===== src/rtl/mig_tt_gen.sv =====
`default_nettype none
// ============================================================================
// Module   : mig_tt_gen
// Purpose  : Sequential truth-table generator for a run-time programmable
//            majority-inverter graph. It walks all 2^N_IN input patterns,
//            evaluates one majority gate per cycle, and streams the
//            truth table out as W-bit words over a valid/ready handshake.
// Ports    : clk, rst                 - clock, synchronous active-high reset
//            cfg_we/cfg_addr/cfg_data - gate slot / output-select writes
//            start, busy, done        - run control and status
//            tt_data/tt_idx/tt_valid/tt_ready - truth-table word stream
// Revision : 1.0 - initial release
// ============================================================================
module mig_tt_gen #(
    parameter int  N_IN    = 7,
    parameter int  N_GATES = 16,
    parameter int  W       = 32,
    localparam int NODES   = 1 + N_IN + N_GATES,
    localparam int SELW    = $clog2(NODES),
    localparam int FW      = SELW + 1,
    localparam int AW      = $clog2(N_GATES + 1),
    localparam int IW      = ((N_IN - $clog2(W)) < 1) ? 1 : (N_IN - $clog2(W))
) (
    input  logic            clk,
    input  logic            rst,
    input  logic            cfg_we,
    input  logic [AW-1:0]   cfg_addr,
    input  logic [3*FW-1:0] cfg_data,
    input  logic            start,
    output logic            busy,
    output logic            done,
    output logic [W-1:0]    tt_data,
    output logic [IW-1:0]   tt_idx,
    output logic            tt_valid,
    input  logic            tt_ready
);

    localparam int NPAD = 2 ** SELW;
    localparam int GW   = (N_GATES > 1) ? $clog2(N_GATES) : 1;
    localparam int LW   = $clog2(W);

    localparam logic [N_IN-1:0] c_wmask = N_IN'(W - 1);
    localparam logic [N_IN-1:0] c_plast = {N_IN{1'b1}};
    localparam logic [GW-1:0]   c_glast = GW'(N_GATES - 1);

    localparam logic [1:0] S_IDLE = 2'd0;
    localparam logic [1:0] S_EVAL = 2'd1;
    localparam logic [1:0] S_CAP  = 2'd2;
    localparam logic [1:0] S_EMIT = 2'd3;

    logic [3*FW-1:0]   r_gate [N_GATES];
    logic [FW-1:0]     r_osel;
    logic [N_GATES-1:0] r_w;
    logic [N_IN-1:0]   r_p;
    logic [GW-1:0]     r_g;
    logic [W-1:0]      r_acc;
    logic [1:0]        r_state;
    logic              r_busy;
    logic              r_done;
    logic              r_valid;
    logic [W-1:0]      r_tt_data;
    logic [IW-1:0]     r_tt_idx;

    // Node vector in index order: const 0, x0.., w0..; indices past NODES read 0.
    logic [NPAD-1:0]   w_nodes;
    logic [3*FW-1:0]   w_cur;
    logic              w_a, w_b, w_c, w_maj, w_f;
    logic [W-1:0]      w_acc_next;
    logic              w_word_end;
    logic [IW-1:0]     w_idx;

    function automatic logic opval(input logic [FW-1:0] fld, input logic [NPAD-1:0] nodes);
        return nodes[fld[SELW-1:0]] ^ fld[FW-1];
    endfunction

    assign w_nodes    = NPAD'({r_w, r_p, 1'b0});
    assign w_cur      = r_gate[r_g];
    assign w_a        = opval(w_cur[0*FW +: FW], w_nodes);
    assign w_b        = opval(w_cur[1*FW +: FW], w_nodes);
    assign w_c        = opval(w_cur[2*FW +: FW], w_nodes);
    assign w_maj      = (w_a & w_b) | (w_a & w_c) | (w_b & w_c);
    assign w_f        = opval(r_osel, w_nodes);
    assign w_acc_next = r_acc | (W'(w_f) << (r_p & c_wmask));
    assign w_word_end = (r_p & c_wmask) == c_wmask;
    assign w_idx      = IW'(r_p >> LW);

    always_ff @(posedge clk) begin
        if (rst) begin
            for (int i = 0; i < N_GATES; i++) r_gate[i] <= '0;
            r_osel    <= '0;
            r_w       <= '0;
            r_p       <= '0;
            r_g       <= '0;
            r_acc     <= '0;
            r_state   <= S_IDLE;
            r_busy    <= 1'b0;
            r_done    <= 1'b0;
            r_valid   <= 1'b0;
            r_tt_data <= '0;
            r_tt_idx  <= '0;
        end else begin
            r_done <= 1'b0;
            case (r_state)
                S_IDLE: begin
                    if (cfg_we) begin
                        for (int i = 0; i < N_GATES; i++)
                            if (cfg_addr == AW'(i)) r_gate[i] <= cfg_data;
                        if (cfg_addr == AW'(N_GATES)) r_osel <= cfg_data[FW-1:0];
                    end
                    if (start) begin
                        // Gate nodes cleared so forward references start from 0.
                        r_w     <= '0;
                        r_p     <= '0;
                        r_g     <= '0;
                        r_acc   <= '0;
                        r_busy  <= 1'b1;
                        r_state <= S_EVAL;
                    end
                end
                S_EVAL: begin
                    r_w[r_g] <= w_maj;
                    if (r_g == c_glast) begin
                        r_state <= S_CAP;
                    end else begin
                        r_g <= r_g + 1'b1;
                    end
                end
                S_CAP: begin
                    r_g <= '0;
                    if (w_word_end) begin
                        r_acc     <= w_acc_next;
                        r_tt_data <= w_acc_next;
                        r_tt_idx  <= w_idx;
                        r_valid   <= 1'b1;
                        r_state   <= S_EMIT;
                    end else begin
                        r_acc   <= w_acc_next;
                        r_p     <= r_p + 1'b1;
                        r_state <= S_EVAL;
                    end
                end
                S_EMIT: begin
                    if (tt_ready) begin
                        r_valid <= 1'b0;
                        if (r_p == c_plast) begin
                            r_busy  <= 1'b0;
                            r_done  <= 1'b1;
                            r_state <= S_IDLE;
                        end else begin
                            r_p     <= r_p + 1'b1;
                            r_acc   <= '0;
                            r_state <= S_EVAL;
                        end
                    end
                end
                default: r_state <= S_IDLE;
            endcase
        end
    end

    assign busy     = r_busy;
    assign done     = r_done;
    assign tt_valid = r_valid;
    assign tt_data  = r_tt_data;
    assign tt_idx   = r_tt_idx;

endmodule
`default_nettype wire


===== config.mk =====
export PLATFORM = ihp-sg13g2
export DESIGN_NAME = mig_tt_gen
export DESIGN_NICKNAME = d
export VERILOG_FILES = /design/src/rtl/mig_tt_gen.sv
export SDC_FILE = /design/constraint.sdc
export NUM_CORES = 1
export LEC_CHECK = 0
export BUFFER_PORTS_ARGS = -buffer_cell sg13g2_buf_2
export CAP_MARGIN = 20
export CORE_ASPECT_RATIO = 0.9
export CORE_UTILIZATION = 50
export DETAILED_ROUTE_END_ITERATION = 6
export PLACE_DENSITY_LB_ADDON = 0.15
export SLEW_MARGIN = 20
export SYNTH_ARGS = -nofsm -noshare
export SYNTH_HDL_FRONTEND = slang
export SYNTH_SLANG_ARGS = --single-unit

===== constraint.sdc =====
create_clock -name clk -period 3.42 [get_ports clk]
set_input_delay 0.342 -clock clk [delete_from_list [all_inputs] [get_ports clk]]
set_output_delay 0.342 -clock clk [all_outputs]
set_load 0.03 [all_outputs]

===== ihp-sg13g2_excerpts/config.mk =====
# Excerpt of ihp-sg13g2/config.mk
# The design's config.mk overrides what is set with ?=.
export DONT_USE_CELLS += \
sg13g2_lgcp_1 \
sg13g2_sighold \
sg13g2_slgcp_1 \
sg13g2_dfrbp_2
export CORE_MARGIN ?= 17.5
export PLACE_DENSITY ?= 0.65
export MIN_ROUTING_LAYER    ?= Metal2
export MAX_ROUTING_LAYER    ?= Metal5

===== ihp-sg13g2_excerpts/tech.lef =====
# Excerpt of ihp-sg13g2/lef/sg13g2_tech.lef
LAYER Metal1
  TYPE ROUTING ;
  DIRECTION HORIZONTAL ;
  PITCH 0.42 ;
  WIDTH 0.16 ;
END Metal1
LAYER Metal2
  TYPE ROUTING ;
  DIRECTION VERTICAL ;
  PITCH 0.48 ;
  WIDTH 0.20 ;
END Metal2
LAYER Metal3
  TYPE ROUTING ;
  DIRECTION HORIZONTAL ;
  PITCH 0.42 ;
  WIDTH 0.20 ;
END Metal3
LAYER Metal4
  TYPE ROUTING ;
  DIRECTION VERTICAL ;
  PITCH 0.48 ;
  WIDTH 0.20 ;
END Metal4
LAYER Metal5
  TYPE ROUTING ;
  DIRECTION HORIZONTAL ;
  PITCH 0.42 ;
  WIDTH 0.20 ;
END Metal5
# Excerpt of ihp-sg13g2/lef/sg13g2_stdcell.lef
SITE CoreSite
  CLASS CORE ;
  SIZE 0.48 BY 3.78 ;
END CoreSite

===== ihp-sg13g2_excerpts/setRC.tcl =====
# Excerpt of ihp-sg13g2/setRC.tcl
# kohm/um and pF/um, for estimates until the routed wires are extracted.
set_layer_rc -layer Metal2 -resistance 2.53519E-03 -capacitance 1.69121E-04
set_layer_rc -layer Metal3 -resistance 1.54329E-03 -capacitance 1.82832E-04
set_layer_rc -layer Metal4 -resistance 6.31424E-04 -capacitance 1.66454E-04
set_layer_rc -layer Metal5 -resistance 6.84051E-04 -capacitance 8.57431E-05
set_wire_rc -signal -resistance 2.07259E-03 -capacitance 1.73072E-04
set_wire_rc -clock -resistance 2.48603E-03 -capacitance 1.44812E-04

===== ihp-sg13g2_excerpts/cells.lib =====
/* An excerpt, not the whole library; the values are those that the flow read. Cells: for some kinds
   of gate, the type with the most instances after synthesis of run 1. It also covers part of the
   worst setup path after layout of run 1. Some of that path's arcs have their delay table, with
   only the index points near the path's slews and loads. Where several tables fit an arc's edges,
   the slowest sets its delay; tables that set no delay on this path are left out. Further tables
   are examples, with their first few index points only. Everything else is left out. */
/* ihp-sg13g2/lib/sg13g2_stdcell_typ_1p20V_25C.lib */
library (sg13g2_stdcell_typ_1p20V_25C) {
  delay_model : table_lookup;
  capacitive_load_unit (1,pf);
  leakage_power_unit : "1pW";
  time_unit : "1ns";
  voltage_unit : "1V";
  nom_temperature : 25;
  nom_voltage : 1.2;
  operating_conditions (sg13g2_stdcell_typ_1p20V_25C) {
    process : 1;
    temperature : 25;
    voltage : 1.2;
  }
  lu_table_template (TIMING_DELAY_7x7ds1) {
    variable_1 : input_net_transition;
    variable_2 : total_output_net_capacitance;
  }
  power_lut_template (passive_POWER_7x1ds1) {
    variable_1 : input_transition_time;
  }
  cell (sg13g2_buf_1) {
    area : 7.2576;
    pin (X) {
      direction : "output";
      function : "A";
      timing () {
        related_pin : "A";
        timing_sense : positive_unate;
        timing_type : combinational;
        cell_rise (TIMING_DELAY_7x7ds1) {
          index_1 ("0.0186, 0.0966, 0.174, 0.3294");
          index_2 ("0.0648, 0.108");
          values ( \
            "0.230819, 0.350969", \
            "0.26469, 0.385024", \
            "0.286279, 0.406452", \
            "0.317797, 0.437829" \
          );
        }
      }
    }
    pin (A) {
      direction : "input";
      capacitance : 0.00226339;
    }
  }
  cell (sg13g2_dfrbpq_1) {
    area : 48.9888;
    cell_leakage_power : 510.516;
    pin (Q) {
      direction : "output";
      function : "IQ";
      timing () {
        related_pin : "CLK";
        timing_sense : non_unate;
        timing_type : rising_edge;
        cell_rise (TIMING_DELAY_7x7ds1) {
          index_1 ("0.0186, 0.0966");
          index_2 ("0.0648, 0.108");
          values ( \
            "0.336742, 0.456284", \
            "0.374646, 0.494267" \
          );
        }
      }
    }
    pin (CLK) {
      direction : "input";
      capacitance : 0.00276968;
      internal_power () {
        rise_power (passive_POWER_7x1ds1) {
          index_1 ("0.0186, 0.0966, 0.174");
          values ( \
            "0.0110468, 0.0106605, 0.0106869" \
          );
        }
      }
    }
    pin (D) {
      direction : "input";
      capacitance : 0.00141962;
    }
    pin (RESET_B) {
      direction : "input";
      capacitance : 0.00508666;
    }
    ff (IQ,IQN) {
      clear : "RESET_B'";
      clocked_on : "CLK";
      next_state : "D";
    }
  }
  cell (sg13g2_inv_1) {
    area : 5.4432;
    pin (Y) {
      direction : "output";
      function : "!(A)";
      timing () {
        related_pin : "A";
        timing_sense : negative_unate;
        timing_type : combinational;
        cell_rise (TIMING_DELAY_7x7ds1) {
          index_1 ("0.0966, 0.174");
          index_2 ("0.001, 0.0234, 0.039");
          values ( \
            "0.0398334, 0.127379, 0.172342", \
            "0.0494593, 0.16103, 0.211237" \
          );
        }
      }
    }
    pin (A) {
      direction : "input";
      capacitance : 0.00286745;
    }
  }
  cell (sg13g2_mux2_1) {
    area : 18.144;
    cell_leakage_power : 246.339;
    pin (X) {
      direction : "output";
      function : "(!S*A0)+(S*A1)";
    }
    pin (A0) {
      direction : "input";
      capacitance : 0.00278055;
    }
    pin (A1) {
      direction : "input";
      capacitance : 0.00288461;
    }
    pin (S) {
      direction : "input";
      capacitance : 0.00505031;
    }
  }
  cell (sg13g2_mux4_1) {
    area : 38.1024;
    pin (X) {
      direction : "output";
      function : "(A0*(!S0*!S1))+(A1*(S0*!S1))+(A2*(!S0*S1))+(A3*(S0*S1))";
      timing () {
        related_pin : "S0";
        timing_sense : negative_unate;
        timing_type : combinational;
        when : "(A2 * !A3 * S1)";
        cell_fall (TIMING_DELAY_7x7ds1) {
          index_1 ("0.0186, 0.0966, 0.174, 0.3294");
          index_2 ("0.001, 0.0234");
          values ( \
            "0.194835, 0.275779", \
            "0.234428, 0.315231", \
            "0.259685, 0.3404", \
            "0.296848, 0.377372" \
          );
        }
      }
    }
    pin (A0) {
      direction : "input";
      capacitance : 0.0027824;
    }
    pin (A1) {
      direction : "input";
      capacitance : 0.00275974;
    }
    pin (A2) {
      direction : "input";
      capacitance : 0.00278105;
    }
    pin (A3) {
      direction : "input";
      capacitance : 0.00284281;
    }
    pin (S0) {
      direction : "input";
      capacitance : 0.00824878;
    }
    pin (S1) {
      direction : "input";
      capacitance : 0.00501805;
    }
  }
  cell (sg13g2_nand2_1) {
    area : 7.2576;
    cell_leakage_power : 81.2456;
    pin (Y) {
      direction : "output";
      function : "!(A*B)";
    }
    pin (A) {
      direction : "input";
      capacitance : 0.00288593;
    }
    pin (B) {
      direction : "input";
      capacitance : 0.00297812;
    }
  }
  cell (sg13g2_o21ai_1) {
    area : 9.072;
    pin (Y) {
      direction : "output";
      function : "!((A1+A2)*B1)";
      timing () {
        related_pin : "B1";
        timing_sense : negative_unate;
        timing_type : combinational;
        when : "(!A1 * A2)";
        cell_fall (TIMING_DELAY_7x7ds1) {
          index_1 ("0.0186, 0.0966, 0.174");
          index_2 ("0.001, 0.0234");
          values ( \
            "0.0305325, 0.125421", \
            "0.0513187, 0.164905", \
            "0.0623565, 0.198658" \
          );
        }
      }
    }
    pin (A1) {
      direction : "input";
      capacitance : 0.00337155;
    }
    pin (A2) {
      direction : "input";
      capacitance : 0.0033406;
    }
    pin (B1) {
      direction : "input";
      capacitance : 0.00320963;
    }
  }
  cell (sg13g2_xnor2_1) {
    area : 14.5152;
    pin (Y) {
      direction : "output";
      function : "!(A^B)";
      timing () {
        related_pin : "B";
        timing_sense : positive_unate;
        timing_type : combinational;
        when : "A";
        cell_rise (TIMING_DELAY_7x7ds1) {
          index_1 ("0.174, 0.3294");
          index_2 ("0.001, 0.0234, 0.039");
          values ( \
            "0.121679, 0.190904, 0.234317", \
            "0.151833, 0.223555, 0.266759" \
          );
        }
      }
    }
    pin (A) {
      direction : "input";
      capacitance : 0.00562179;
    }
    pin (B) {
      direction : "input";
      capacitance : 0.00508831;
    }
  }
}

Yosys cells after proc, flatten, opt, wreduce, memory -nomap -nowiden
Memory sizes are Yosys's and may differ from the RTL's. A register that Yosys moved wholly into a read port is not among the register bits. Cells that the tools add are included.

Muxes and demuxes: 139. Equality and inequality tests: 30. Shifts and indexed selects: 1. Reductions and logical operators: 18. $lt $le $gt $ge: 6. Add/sub/neg operators: 2. Bitwise logic cells: 28.

Operators with widths (number): 18-bit two-way mux (16); 32-bit two-way mux (3); 32-bit case mux with 3 select lines (1); 1-bit two-way mux (94); 5-bit by 4-bit == test with 1-bit output (second input constant) (8); 32-bit bitwise OR (1); 16-bit case mux with 2 select lines (1); 1-bit by 5-bit << shifter with 32-bit output (1); 7-bit two-way mux (4); 5-bit by 6-bit less-than comparator with 1-bit output (second input constant) (4); 7-bit case mux with 3 select lines (1); 1-bit binary-select mux with 5-bit select (4); 5-bit by 3-bit == test with 1-bit output (second input constant) (4); 1-bit bitwise OR (18); 16-bit bitwise mux (1); 16-bit two-way mux (1); 4-bit two-way mux (4); 2-bit inequality test (second input constant) (8); 4-bit case mux with 3 select lines (1); 3-bit AND reduction (4); 5-bit by 2-bit == test with 1-bit output (second input constant) (2); 5-bit == test (second input constant) (2); 2-bit two-way mux (4); 2-bit case mux with 4 select lines (1); 23 further kinds (36).

Bits in registers: 104. Memories: 1. Bits in writable memories: 288. Output and inout port bits: 37. Logic and storage cells: 236.

Memories: r_gate (words 16, bits a word 18, read ports 1, clocked after Yosys merged registers in 1, write ports 16, RTL line 51) `logic [3*FW-1:0] r_gate [N_GATES];`.

Logic depth before layout (Yosys ltp)
Gate-level depths: netlist of run 1.

Depth in word-level cells: 8. Depth in mapped cells: 17. Depth with buffers taken out: 10.

Worst setup path before layout of run 1
Ideal clock, no wire load.

Kind: flip-flop to flip-flop. From: register (tool-made name). To: register r_w[8]. Data arrival time: 2017 ps. Clock period less this slack: 2155 ps. Path buffers: 5. Stages on the path, launching flop included: 16. Setup slack: 1265 ps. Setup time: 138 ps. Cells stage by stage: dfrbpq_1 > buf_16 > mux4_1 > mux4_1 > buf_8 > mux2_1 > mux4_1 > and2_1 > a21o_1 > a221oi_1 > xnor2_1 > buf_8 > o21ai_1 > buf_4 > buf_16 > a221oi_1.

RTL lines: end signal: indexed assignment (RTL line 121) `r_w[r_g] <= w_maj;`; end: declaration (RTL line 53) `logic [N_GATES-1:0] r_w;`.

Cells and area after synthesis of run 1, for the excerpt's cell types
Cells by type: dfrbpq_1 (number 396, area of all instances 19399.6 um^2); nand2_1 (number 304, area of all instances 2206.3 um^2); mux2_1 (number 240, area of all instances 4354.6 um^2); buf_1 (number 181, area of all instances 1313.6 um^2); mux4_1 (number 93, area of all instances 3543.5 um^2); inv_1 (number 22, area of all instances 119.8 um^2); o21ai_1 (number 12, area of all instances 108.9 um^2); xnor2_1 (number 5, area of all instances 72.6 um^2); types not in the excerpt (26) (number 722, area of all instances 7134.2 um^2); all cells (number 1975, area of all instances 38253.0 um^2).

Cell delays on the worst setup path of the routed design of run 1
Loads are pin plus wire capacitance. Wire resistance can move a delay away from a plain table lookup.

Kind: flip-flop to flip-flop. Clock arrival at the launching flip-flop: 0.2838 ns.

Arc by arc: dfrbpq_1 (pins CLK to Q, edges rise to rise, input wire delay 0.0000 ns, input transition 0.0250 ns, load 0.0784 pF, arc delay 0.3767 ns, output arrival 0.6605 ns); buf_2 (pins A to X, edges rise to rise, input wire delay 0.0012 ns, input transition 0.3200 ns, load 0.0725 pF, arc delay 0.2622 ns, output arrival 0.9238 ns); buf_1 (pins A to X, edges rise to rise, input wire delay 0.0006 ns, input transition 0.1551 ns, load 0.0673 pF, arc delay 0.2874 ns, output arrival 1.2118 ns); mux4_1 (pins S0 to X, edges rise to fall, input wire delay 0.0009 ns, input transition 0.2775 ns, load 0.0068 pF, arc delay 0.3051 ns, output arrival 1.5178 ns); mux2_1 (pins A1 to X, edges fall to fall, input wire delay 0.0001 ns, input transition 0.0524 ns, load 0.0038 pF, arc delay 0.1203 ns, output arrival 1.6382 ns); mux2_1 (pins A0 to X, edges fall to fall, input wire delay 0.0000 ns, input transition 0.0376 ns, load 0.0400 pF, arc delay 0.2185 ns, output arrival 1.8568 ns); inv_1 (pins A to Y, edges fall to rise, input wire delay 0.0014 ns, input transition 0.1373 ns, load 0.0144 pF, arc delay 0.1050 ns, output arrival 1.9631 ns); mux4_1 (pins S0 to X, edges rise to fall, input wire delay 0.0001 ns, input transition 0.0873 ns, load 0.0048 pF, arc delay 0.2435 ns, output arrival 2.2067 ns); a221oi_1 (pins B2 to Y, edges fall to rise, input wire delay 0.0000 ns, input transition 0.0452 ns, load 0.0142 pF, arc delay 0.2351 ns, output arrival 2.4418 ns); xnor2_1 (pins B to Y, edges rise to rise, input wire delay 0.0003 ns, input transition 0.2357 ns, load 0.0040 pF, arc delay 0.1432 ns, output arrival 2.5853 ns); o21ai_1 (pins B1 to Y, edges rise to fall, input wire delay 0.0000 ns, input transition 0.0968 ns, load 0.0120 pF, arc delay 0.1073 ns, output arrival 2.6926 ns); buf_1 (pins A to X, edges fall to fall, input wire delay 0.0001 ns, input transition 0.1027 ns, load 0.0395 pF, arc delay 0.1792 ns, output arrival 2.8719 ns); a221oi_1 (pins B2 to Y, edges fall to rise, input wire delay 0.0010 ns, input transition 0.1275 ns, load 0.0055 pF, arc delay 0.1856 ns, output arrival 3.0585 ns).

Data arrival time: 3.0586 ns. Required time: 3.5551 ns. Setup slack: 0.4965 ns.

==> impl_metrics.csv, run 1 <==
group,metric,value,unit
outcome,status,"completed",
final_layout,n_fill_cell,3895,
clocking,clkTransAtPathRegs,0.03,ns
critical_path,cp.required,3.56,ns
floorplanning,io_pins,65,
clocking,cts_resized,0,
sta,tightest_slew,0.625,ns
synth,syn_inst,1975,
final_layout,syn2layout_area_growth,14.9,%
grt,grt_max_degree,9,
critical_path,crit_path_end_kind,"register",
floorplanning,taps,0,
synth,synth_seq_cells,396,
final_layout,final_cells,2478,
min_path,hp-class,"input pin to register",
power_and_ir_drop,p_sw,1660,uW
sta,fin_setup_tns,0,ns
floorplanning,dieWidth,327,um
power_and_ir_drop,p_int,9190,uW
power_and_ir_drop,finalPower,10800,uW
floorplanning,row_count,69,
final_layout,antenna_cells,0,
placement,placedInstanceArea,41000,sq um
placement,pre_cts_slack,0.508,ns
synth,synth_top_area_share,50.7,%
critical_path,crit_family,"multiplexers",
grt,antenna_found_initial,0,
placement,port_buffers,64,
routing,route.detailed.drc,0,
synth,synthXorXnorAreaFrac,0.228,%
critical_path,arrival,3.06,ns
grt,grt_pass1_vias,15800,
final_layout,fin_area,44000,sq um
clocking,cts_buffers,59,
routing,first_iter_violations,679,
synth,synth_compound_area_share,6.25,%
power_and_ir_drop,power_frac_comb,3.0,%
synth,synth.area.top_cells,"dfrbpq_1 51%, mux2_1 11%, mux4_1 9.3%",
sta,fin_skew,0.0108,ns
synth,synth_largest_area_cell,"dfrbpq_1",
synth,ys_warn_count,1,
clocking,cts_hold_buf,0,
sta,max_slew_margin,75.1,%
critical_path,critPathBufInv,4,
final_layout,multi_input_area,16400,sq um
routing,avgViaCountPerCell,6.07,
sta,drv_fanout,0,
sta,timing.fmax,0.342,GHz
clocking,clock_path_buffers,3,
sta,hold_viol_final,0,
sta,rsz0062_at_grt,"false",
routing,ant_nets,0,
power_and_ir_drop,p_leak,2.23,uW
synth,yosysSeqAreaShare,50.7,%
routing,firstDrtPassIters,4,
clocking,postCtsSetupRepairBufs,0,
synth,synth_cell_types,34,
clocking,cts_tree,"built",
final_layout,seqCellArea,19400,sq um
power_and_ir_drop,pwr-share-clk,38.7,%
critical_path,critical-path-max-stage-delay,0.38,ns
synth,synth.avg_cell_area,19.4,sq um
sta,fin_crit_sh,85.5,%
final_layout,final_cell_mix,"396 x dfrbpq_1, 396 x tiehi, 304 x nand2_1",
critical_path,slowest_stage,"dfrbpq_1",
critical_path,cp_max_fo,8,
grt,grt_overflow_total,0,
synth,synth_comb_area_leader,"multiplexers",
critical_path,worst-setup-path-type,"register to register",
clocking,cts-root-buf,"buf_16",
routing,drt-total-wl,77.1,mm
sta,finalSetupViolCount,0,
synth,synth_mux_area_share,20.8,%
placement,gp_congestion,0.477,
sta,final_max_slew_viol_count,0,
grt,globalRouteTotalUtil,10.3,%
routing,vias,15000,
clocking,clock_latency,0.29,ns
power_and_ir_drop,p_seq_share,58.3,%
placement,dp_cells,2412,
floorplanning,dieArea,97100,sq um
sta,period_minus_slack,2.92,ns
routing,wire_per_inst,31.1,um
final_layout,fin_nets,2501,
floorplanning,start_util,50.4,%
power_and_ir_drop,irDropWorstVdd,3.97,mV
placement,hpwl,58.4,mm
synth,synth.cell_area,38300,sq um
synth,ys.flop_type,"dfrbpq_1",
sta,fin_ws,0.496,ns
clocking,cts_max_level,3,
power_and_ir_drop,switching_share,15.3,%
floorplanning,core_area,75900,sq um
synth,synth-simple-area-share,15.6,%
grt,grt_first_pass_wirelength,117,mm
power_and_ir_drop,power_density,247,nW/um^2
clocking,clock-sinks,396,
final_layout,drive_above_1_share,5.89,%
critical_path,startpoint_type,"register",
floorplanning,die_h,297,um
run,cap_violations,0,
critical_path,crit_chain,"buf_2, buf_1, mux4_1, mux2_1, mux2_1, inv_1, mux4_1, a221oi_1, xnor2_1, o21ai_1, buf_1, a221oi_1",
==> per-layer routing <==
layer	track usage (%)	routed length [um]
Metal3	17.7	36300
Metal2	24.0	39400
Metal4	0.162	1430
Metal5	0	0
==> cells by family (layout without fill, tap and decap cells) <==
logic type | Yosys count | after routing
compound gates | 241 | 241
xor+xnor | 6 | 6
buf+inv | 267 | 375
flops | 396 | 396
mux | 335 | 335
other cells | 1 | 396
simple gates | 729 | 729
==> path summary, 6_finish.rpt <==
| path | start | to | slack [ns] | depth (start not counted) |
|---|---|---|---|---|
| max | register | r_w[3] | 0.50 | 12 |
| min | cfg_data[12] | r_gate[1][12] | 0.25 | 2 |
| max reg2reg | register | r_w[3] | 0.50 | 12 |
| min reg2reg | r_acc[15] | r_acc[15] | 0.28 | 2 |
==> registers in the layout, summed over array words and instances, names as in the netlist, named ones only <==
signal,flops
done,1
busy,1
r_acc,32
r_gate,288
r_p,7
r_w,16
tt_valid,1
r_g,4
tt_idx,2
r_state,2
tt_data,32
r_osel,6
==> synthesized netlist by cell type, types with 6 or more instances <==
master and n:
a21oi_1 158, a221oi_1 19, a22oi_1 48, and2_1 19
buf_1 181, buf_2 32, buf_4 11, buf_8 15
dfrbpq_1 396, inv_1 22, mux2_1 240, mux4_1 93
nand2_1 304, nand2b_1 16, nand3_1 17, nand4_1 6
nor2_1 101, nor2b_1 202, nor3_1 40, nor4_1 6
o21ai_1 12
==> final cells by class <==
class | count | area share (%)
Sequential cell | 396 | 44.1
Multi-Input combinational cell | 1311 | 37.3
Clock buffer | 65 | 6.71
Tie cell | 396 | 6.54
Timing Repair Buffer | 286 | 5.04
Inverter | 23 | 0.289
Clock inverter | 1 | 0.0248
==> through the flow <==
| stage | utilization (%) | hold WS (ns) |
|---|---|---|
| 2_1_floorplan | - | 0.264 |
| 3_3_place_gp | 54.0 | 0.282 |
| 3_5_place_dp | 54.0 | 0.283 |
| 4_1_cts | 57.9 | 0.210 |
| 5_1_grt | 57.9 | 0.201 |
| 6_report | 57.9 | 0.255 |
==> power by group through the flow <==
| stage | sequential (uW) | combinational, uW | clock, uW |
|---|---|---|---|
| finish | 6320 | 329 | 4200 |
| CTS | 6320 | 320 | 4210 |
| global route | 6320 | 363 | 4390 |
| global placement | 6370 | 315 | 0 |
| detailed placement | 6370 | 319 | 0 |
| floorplan | 6360 | 253 | 0 |
Power figures use the tool's default switching activity.
==> run 2, diff against run 1 <==
PLACE_DENSITY = 0.69   (was not set)
PLACE_DENSITY_LB_ADDON = not set   (was 0.15)
==> run 2 against run 1 <==
  * Worst setup slack better by 0.14 ns
  * First-iteration DRC count increased by 34%
  * Via count is 1.8% higher
  * Global-route usage decreased by 0.17 points
  * Core utilization about the same
  * Largest cell class unchanged
  * Sequential share of layout area is essentially flat
  * Critical endpoint is now r_w[9]
  * Non-clock buffer count is 4 lower
==> impl_metrics.csv, run 2 (synthesis gave the netlist of run 1 again) <==
group,metric,value,unit
outcome,status,"completed",
placement,dp_cells,2408,
critical_path,crit_path_end_kind,"register",
final_layout,max_flop_register,"r_gate",
power_and_ir_drop,p_leak,2.24,uW
clocking,clock_latency,0.29,ns
grt,grt_max_degree,9,
critical_path,reg2reg_depth,12,
run,cap_violations,0,
routing,avgViaCountPerCell,6.19,
floorplanning,dieWidth,327,um
sta,rsz0062_at_grt,"false",
final_layout,multi_input_area,16400,sq um
placement,gp_congestion,0.470,
grt,antenna_found_initial,0,
routing,ant_nets,0,
critical_path,worst-setup-path-type,"register to register",
sta,hold_viol_final,0,
floorplanning,taps,0,
clocking,cts_hold_buf,0,
floorplanning,dieArea,97100,sq um
critical_path,cp.required,3.56,ns
critical_path,arrival,2.92,ns
floorplanning,start_util,50.4,%
final_layout,syn2layout_area_growth,14.8,%
clocking,postCtsSetupRepairBufs,0,
clocking,clkTransAtPathRegs,0.03,ns
power_and_ir_drop,finalPower,10800,uW
sta,period_minus_slack,2.79,ns
sta,tightest_slew,0.757,ns
critical_path,cp_max_fo,8,
grt,grt_overflow_total,0,
min_path,hold_path_depth,2,
clocking,cts_tree,"built",
clocking,cts_max_level,3,
routing,drt-total-wl,75.9,mm
grt,globalRouteTotalUtil,10.1,%
final_layout,final_cell_mix,"396 x dfrbpq_1, 396 x tiehi, 304 x nand2_1",
final_layout,final_util,57.9,%
final_layout,seqCellArea,19400,sq um
sta,drv_fanout,0,
final_layout,fin_nets,2497,
min_path,holdPathEnd,"r_gate[1][17]",
power_and_ir_drop,power_density,246,nW/um^2
final_layout,antenna_cells,0,
min_path,hp-class,"input pin to register",
routing,wire_per_inst,30.7,um
grt,grt_first_pass_wirelength,116,mm
final_layout,drive_above_1_share,5.82,%
routing,firstDrtPassIters,5,
clocking,clock-sinks,396,
floorplanning,core_area,75900,sq um
sta,max_slew_margin,69.8,%
clocking,cts-root-buf,"buf_16",
power_and_ir_drop,irDropWorstVdd,8.31,mV
placement,port_buffers,64,
floorplanning,row_count,69,
sta,fin_skew,0.00833,ns
sta,final_max_slew_viol_count,0,
final_layout,final_cells,2474,
final_layout,n_fill_cell,3863,
sta,finalSetupViolCount,0,
min_path,worstHoldStart,"cfg_data[17]",
clocking,cts_buffers,59,
placement,hpwl,57.5,mm
routing,first_iter_violations,911,
critical_path,timing.rr.end,"r_w[9]",
routing,vias,15300,
critical_path,r2r_setup_slack,0.63,ns
sta,fin_setup_tns,0,ns
grt,grt_pass1_vias,15600,
critical_path,startpoint_type,"register",
final_layout,largest_reg_flops,288,
floorplanning,io_pins,65,
floorplanning,die_h,297,um
sta,timing.fmax,0.359,GHz
sta,fin_crit_sh,81.5,%
clocking,clock_path_buffers,3,
clocking,cts_resized,0,
routing,route.detailed.drc,0,
-- run 2: final cells by class --
class                   count  area share (%)
inverters                  23           0.289
multi-input cells        1311            37.3
flip-flops and latches    396            44.2
tie cells                 396            6.54
repair buffers            282            4.97
clock inverters             1          0.0248
clock buffers              65            6.71
-- run 2: stage by stage --
stage | setup slack, ns | cell area (sq um) | hold slack, ns
floorplan | 1.27 | 41100 | 0.264
global placement | 0.765 | 41000 | 0.286
detailed placement | 0.673 | 41000 | 0.291
CTS | 0.665 | 43900 | 0.213
global route | 0.448 | 43900 | 0.207
finish | 0.634 | 43900 | 0.261
-- run 2: worst max path at each step --
stage / startpoint / to / slack (ns) / depth (start not counted)
after floorplan: register / r_w[8] / 1.27 / 15
after global placement: register / r_w[8] / 0.76 / 12
after detailed placement: register / r_w[12] / 0.67 / 12
after CTS: register / r_w[12] / 0.66 / 12
after global routing: register / r_w[6] / 0.45 / 12
final: register / r_w[9] / 0.63 / 12
-- run 2: report_power, final --
part	switching [uW]	internal [uW]
combinational	211	118
sequential	13.0	6310
clock	1400	2760
-- run 2: critical path, stage by stage, from the launching register on --
cell	delay, ns
dfrbpq_1	0.29
buf_2	0.25
buf_1	0.37
mux4_1	0.34
mux4_1	0.32
nand2b_1	0.12
a21oi_1	0.09
nand3_1	0.10
nand4_1	0.07
xor2_1	0.19
buf_1	0.22
a21oi_1	0.11
a221oi_1	0.16
-- run 2: layer usage --
| metal | global-route usage (%) | wire, um | vias up |
|---|---|---|---|
| Metal5 | 0 | 24 | - |
| Metal4 | 0.109 | 2100 | 6 |
| Metal3 | 16.6 | 34600 | 353 |
| Metal2 | 24.6 | 39200 | 7178 |
| Metal1 | - | - | 7779 |
==> run 3, diff against run 2 <==
ABC_AREA = 1   (was not set)
PLACE_DENSITY = 0.71   (was 0.69)
clock period = 2.4 ns   (was 3.42 ns; I/O delays follow)
==> run 3 against run 2 <==
  * Synthesized area about the same
  * Register-to-register slack got worse by 0.46 ns
  * Synthesized cell count increased by 27%
  * First-iteration DRC count increased by 55%
  * Global-route usage increased by 0.67 points
  * Critical path type unchanged
  * Core utilization increased by 0.12 points
  * Critical endpoint is now r_w[10]
==> impl_metrics.csv, run 3 <==
group,metric,value,unit
min_path,holdPathEnd,"r_gate[8][15]",
grt,globalRouteTotalUtil,10.8,%
placement,port_buffers,64,
grt,grt_overflow_total,0,
floorplanning,taps,0,
floorplanning,start_util,50.4,%
routing,first_iter_violations,1414,
placement,dp_cells,3041,
placement,gp_congestion,0.501,
critical_path,timing.rr.end,"r_w[10]",
synth,yosysMostFrequentCell,"nand2_1",
power_and_ir_drop,irDropWorstVdd,15.6,mV
synth,ys.flop_type,"dfrbpq_1",
sta,period_minus_slack,2.22,ns
power_and_ir_drop,p_leak,2.21,uW
routing,route.detailed.drc,0,
critical_path,cp_max_fo,8,
critical_path,slowest_stage,"dfrbpq_2",
clocking,cts_hold_buf,0,
final_layout,antenna_cells,0,
placement,hpwl,64.2,mm
sta,timing.fmax,0.450,GHz
sta,hold_viol_final,0,
clocking,cts_tree,"built",
final_layout,fin_nets,3130,
critical_path,reg2reg_depth,20,
clocking,cts-root-buf,"buf_16",
sta,fin_ws,0.176,ns
clocking,cts_max_level,3,
final_layout,syn2layout_area_growth,15.1,%
clocking,clock_latency,0.29,ns
grt,grt_first_pass_wirelength,126,mm
routing,wire_per_inst,26.2,um
sta,whs,0.198,ns
critical_path,arrival,2.39,ns
clocking,clkTransAtPathRegs,0.02,ns
critical_path,startpoint_type,"register",
final_layout,seqCellArea,19400,sq um
routing,firstDrtPassIters,5,
synth,synth_commonest_cells,"519 x nand2_1, 448 x o21ai_1, 396 x dfrbpq_1",
sta,max_slew_margin,75.4,%
synth,synth_cell_types,34,
floorplanning,io_pins,65,
synth,syn_inst,2516,
sta,tightest_slew,0.618,ns
synth,yosysSeqAreaShare,50.7,%
synth,synth_top_area_share,50.7,%
floorplanning,die_h,297,um
grt,grt_pass1_vias,18100,
routing,ant_nets,0,
sta,drv_fanout,0,
synth,synth_largest_area_cell,"dfrbpq_1",
floorplanning,dieWidth,327,um
routing,drt-total-wl,81.3,mm
floorplanning,dieArea,97100,sq um
routing,avgViaCountPerCell,5.91,
synth,ys_warn_count,1,
critical_path,worst-setup-path-type,"register to register",
synth,synth_seq_cells,396,
sta,final_max_slew_viol_count,0,
critical_path,crit_top_cell,"nand3_1",
sta,fin_skew,0.00804,ns
synth,synth.cell_area,38200,sq um
outcome,status,"completed",
critical_path,crit_path_end_kind,"register",
min_path,hp-class,"input pin to register",
critical_path,r2r_setup_slack,0.18,ns
min_path,hold_path_depth,3,
sta,finalSetupViolCount,0,
grt,antenna_found_initial,0,
routing,vias,18400,
final_layout,layout_commonest_cell,"nand2_1",
min_path,worstHoldStart,"cfg_data[15]",
synth,synth.avg_cell_area,15.2,sq um
final_layout,n_fill_cell,4107,
clocking,postCtsSetupRepairBufs,0,
final_layout,largest_reg_flops,288,
final_layout,final_cells,3107,
grt,grt_max_degree,9,
final_layout,multi_input_area,14800,sq um
sta,fin_crit_sh,92.7,%
critical_path,cp.required,2.56,ns
clocking,clock-sinks,396,
placement,pre_cts_slack,0.0786,ns
clocking,cts_buffers,59,
sta,rsz0062_at_grt,"false",
synth,synth.area.top_cells,"dfrbpq_1 51%, o21ai_1 11%, nand2_1 9.8%",
clocking,clock_path_buffers,3,
run,cap_violations,0,
critical_path,critical-path-max-stage-delay,0.21,ns
final_layout,max_flop_register,"r_gate",
power_and_ir_drop,power_density,398,nW/um^2
final_layout,final_util,58.0,%
floorplanning,core_area,75900,sq um
final_layout,final_cell_mix,"519 x nand2_1, 448 x o21ai_1, 396 x tiehi",
critical_path,crit_chain,"inv_8, buf_1, nand2_1, nand3_1, nand3_1, nand3_1, nand2_2, buf_1, nand2_1, nand3_1, nand3_1, nor2b_1, nor2_2, nand3_1, nand2_2, or2_2, nand2_2, buf_4, nor2b_1, nor2b_1",
final_layout,drive_above_1_share,9.24,%
sta,fin_setup_tns,0,ns
floorplanning,row_count,69,
## run 3: what timing repair did
action                                 in CTS  in global routing
endpoints found under the hold margin       0                  0
resized for setup                           0                 16
setup endpoints to repair                   0                 17
## run 3: cell families after synthesis
logic type,after synthesis,synth area share [%]
simple gates,1053,22.5
flops,396,50.7
xor+xnor,1,0.0380
compound gates,666,16.0
other cells,1,0.0190
buf+inv,398,10.6
mux,1,0.0474
## run 3: worst max-delay path by stage
| stage | endpoint | slack, ns | start |
|---|---|---|---|
| global placement | r_w[14] | 0.17 | register |
| global route | tt_data[14] | 0.02 | r_osel[2] |
| finish | r_w[10] | 0.18 | register |
| CTS | r_w[6] | 0.07 | register |
| detailed placement | r_w[10] | 0.08 | register |
| floorplan | r_w[7] | 0.57 | register |
## run 3: layer usage
layer | up-vias | track usage, % | wire (um)
Metal2 | 8459 | 25.3 | 40200
Metal1 | 9369 | - | -
Metal3 | 536 | 18.4 | 38000
Metal4 | 13 | 0.131 | 3040
Metal5 | - | 0 | 84
## run 3: metrics by stage
stage	power (uW)	area, sq um
after floorplan	11200	41100
after global placement	11500	41000
after detailed placement	11600	41000
after CTS	17500	44000
after global routing	18000	44000
final	17500	44000
## run 3: cell type report
type,instances,share of cell area (%)
Tie cell,396,6.53
Inverter,168,2.26
Timing Repair Buffer,360,6.83
Sequential cell,396,44.1
Clock buffer,65,6.70
Multi-Input combinational cell,1721,33.6
Clock inverter,1,0.0247
## run 3: critical path: cells and delay by family (launching register included)
kind,cells,cell delay [ns]
buf+inv,4,0.49
flops,1,0.21
simple gates,16,1.40
## run 3: report_power, final
group	internal (uW)	total, uW	switching (uW)
Combinational	729	2250	1520
Clock	3940	5950	2010
Sequential	9230	9340	109
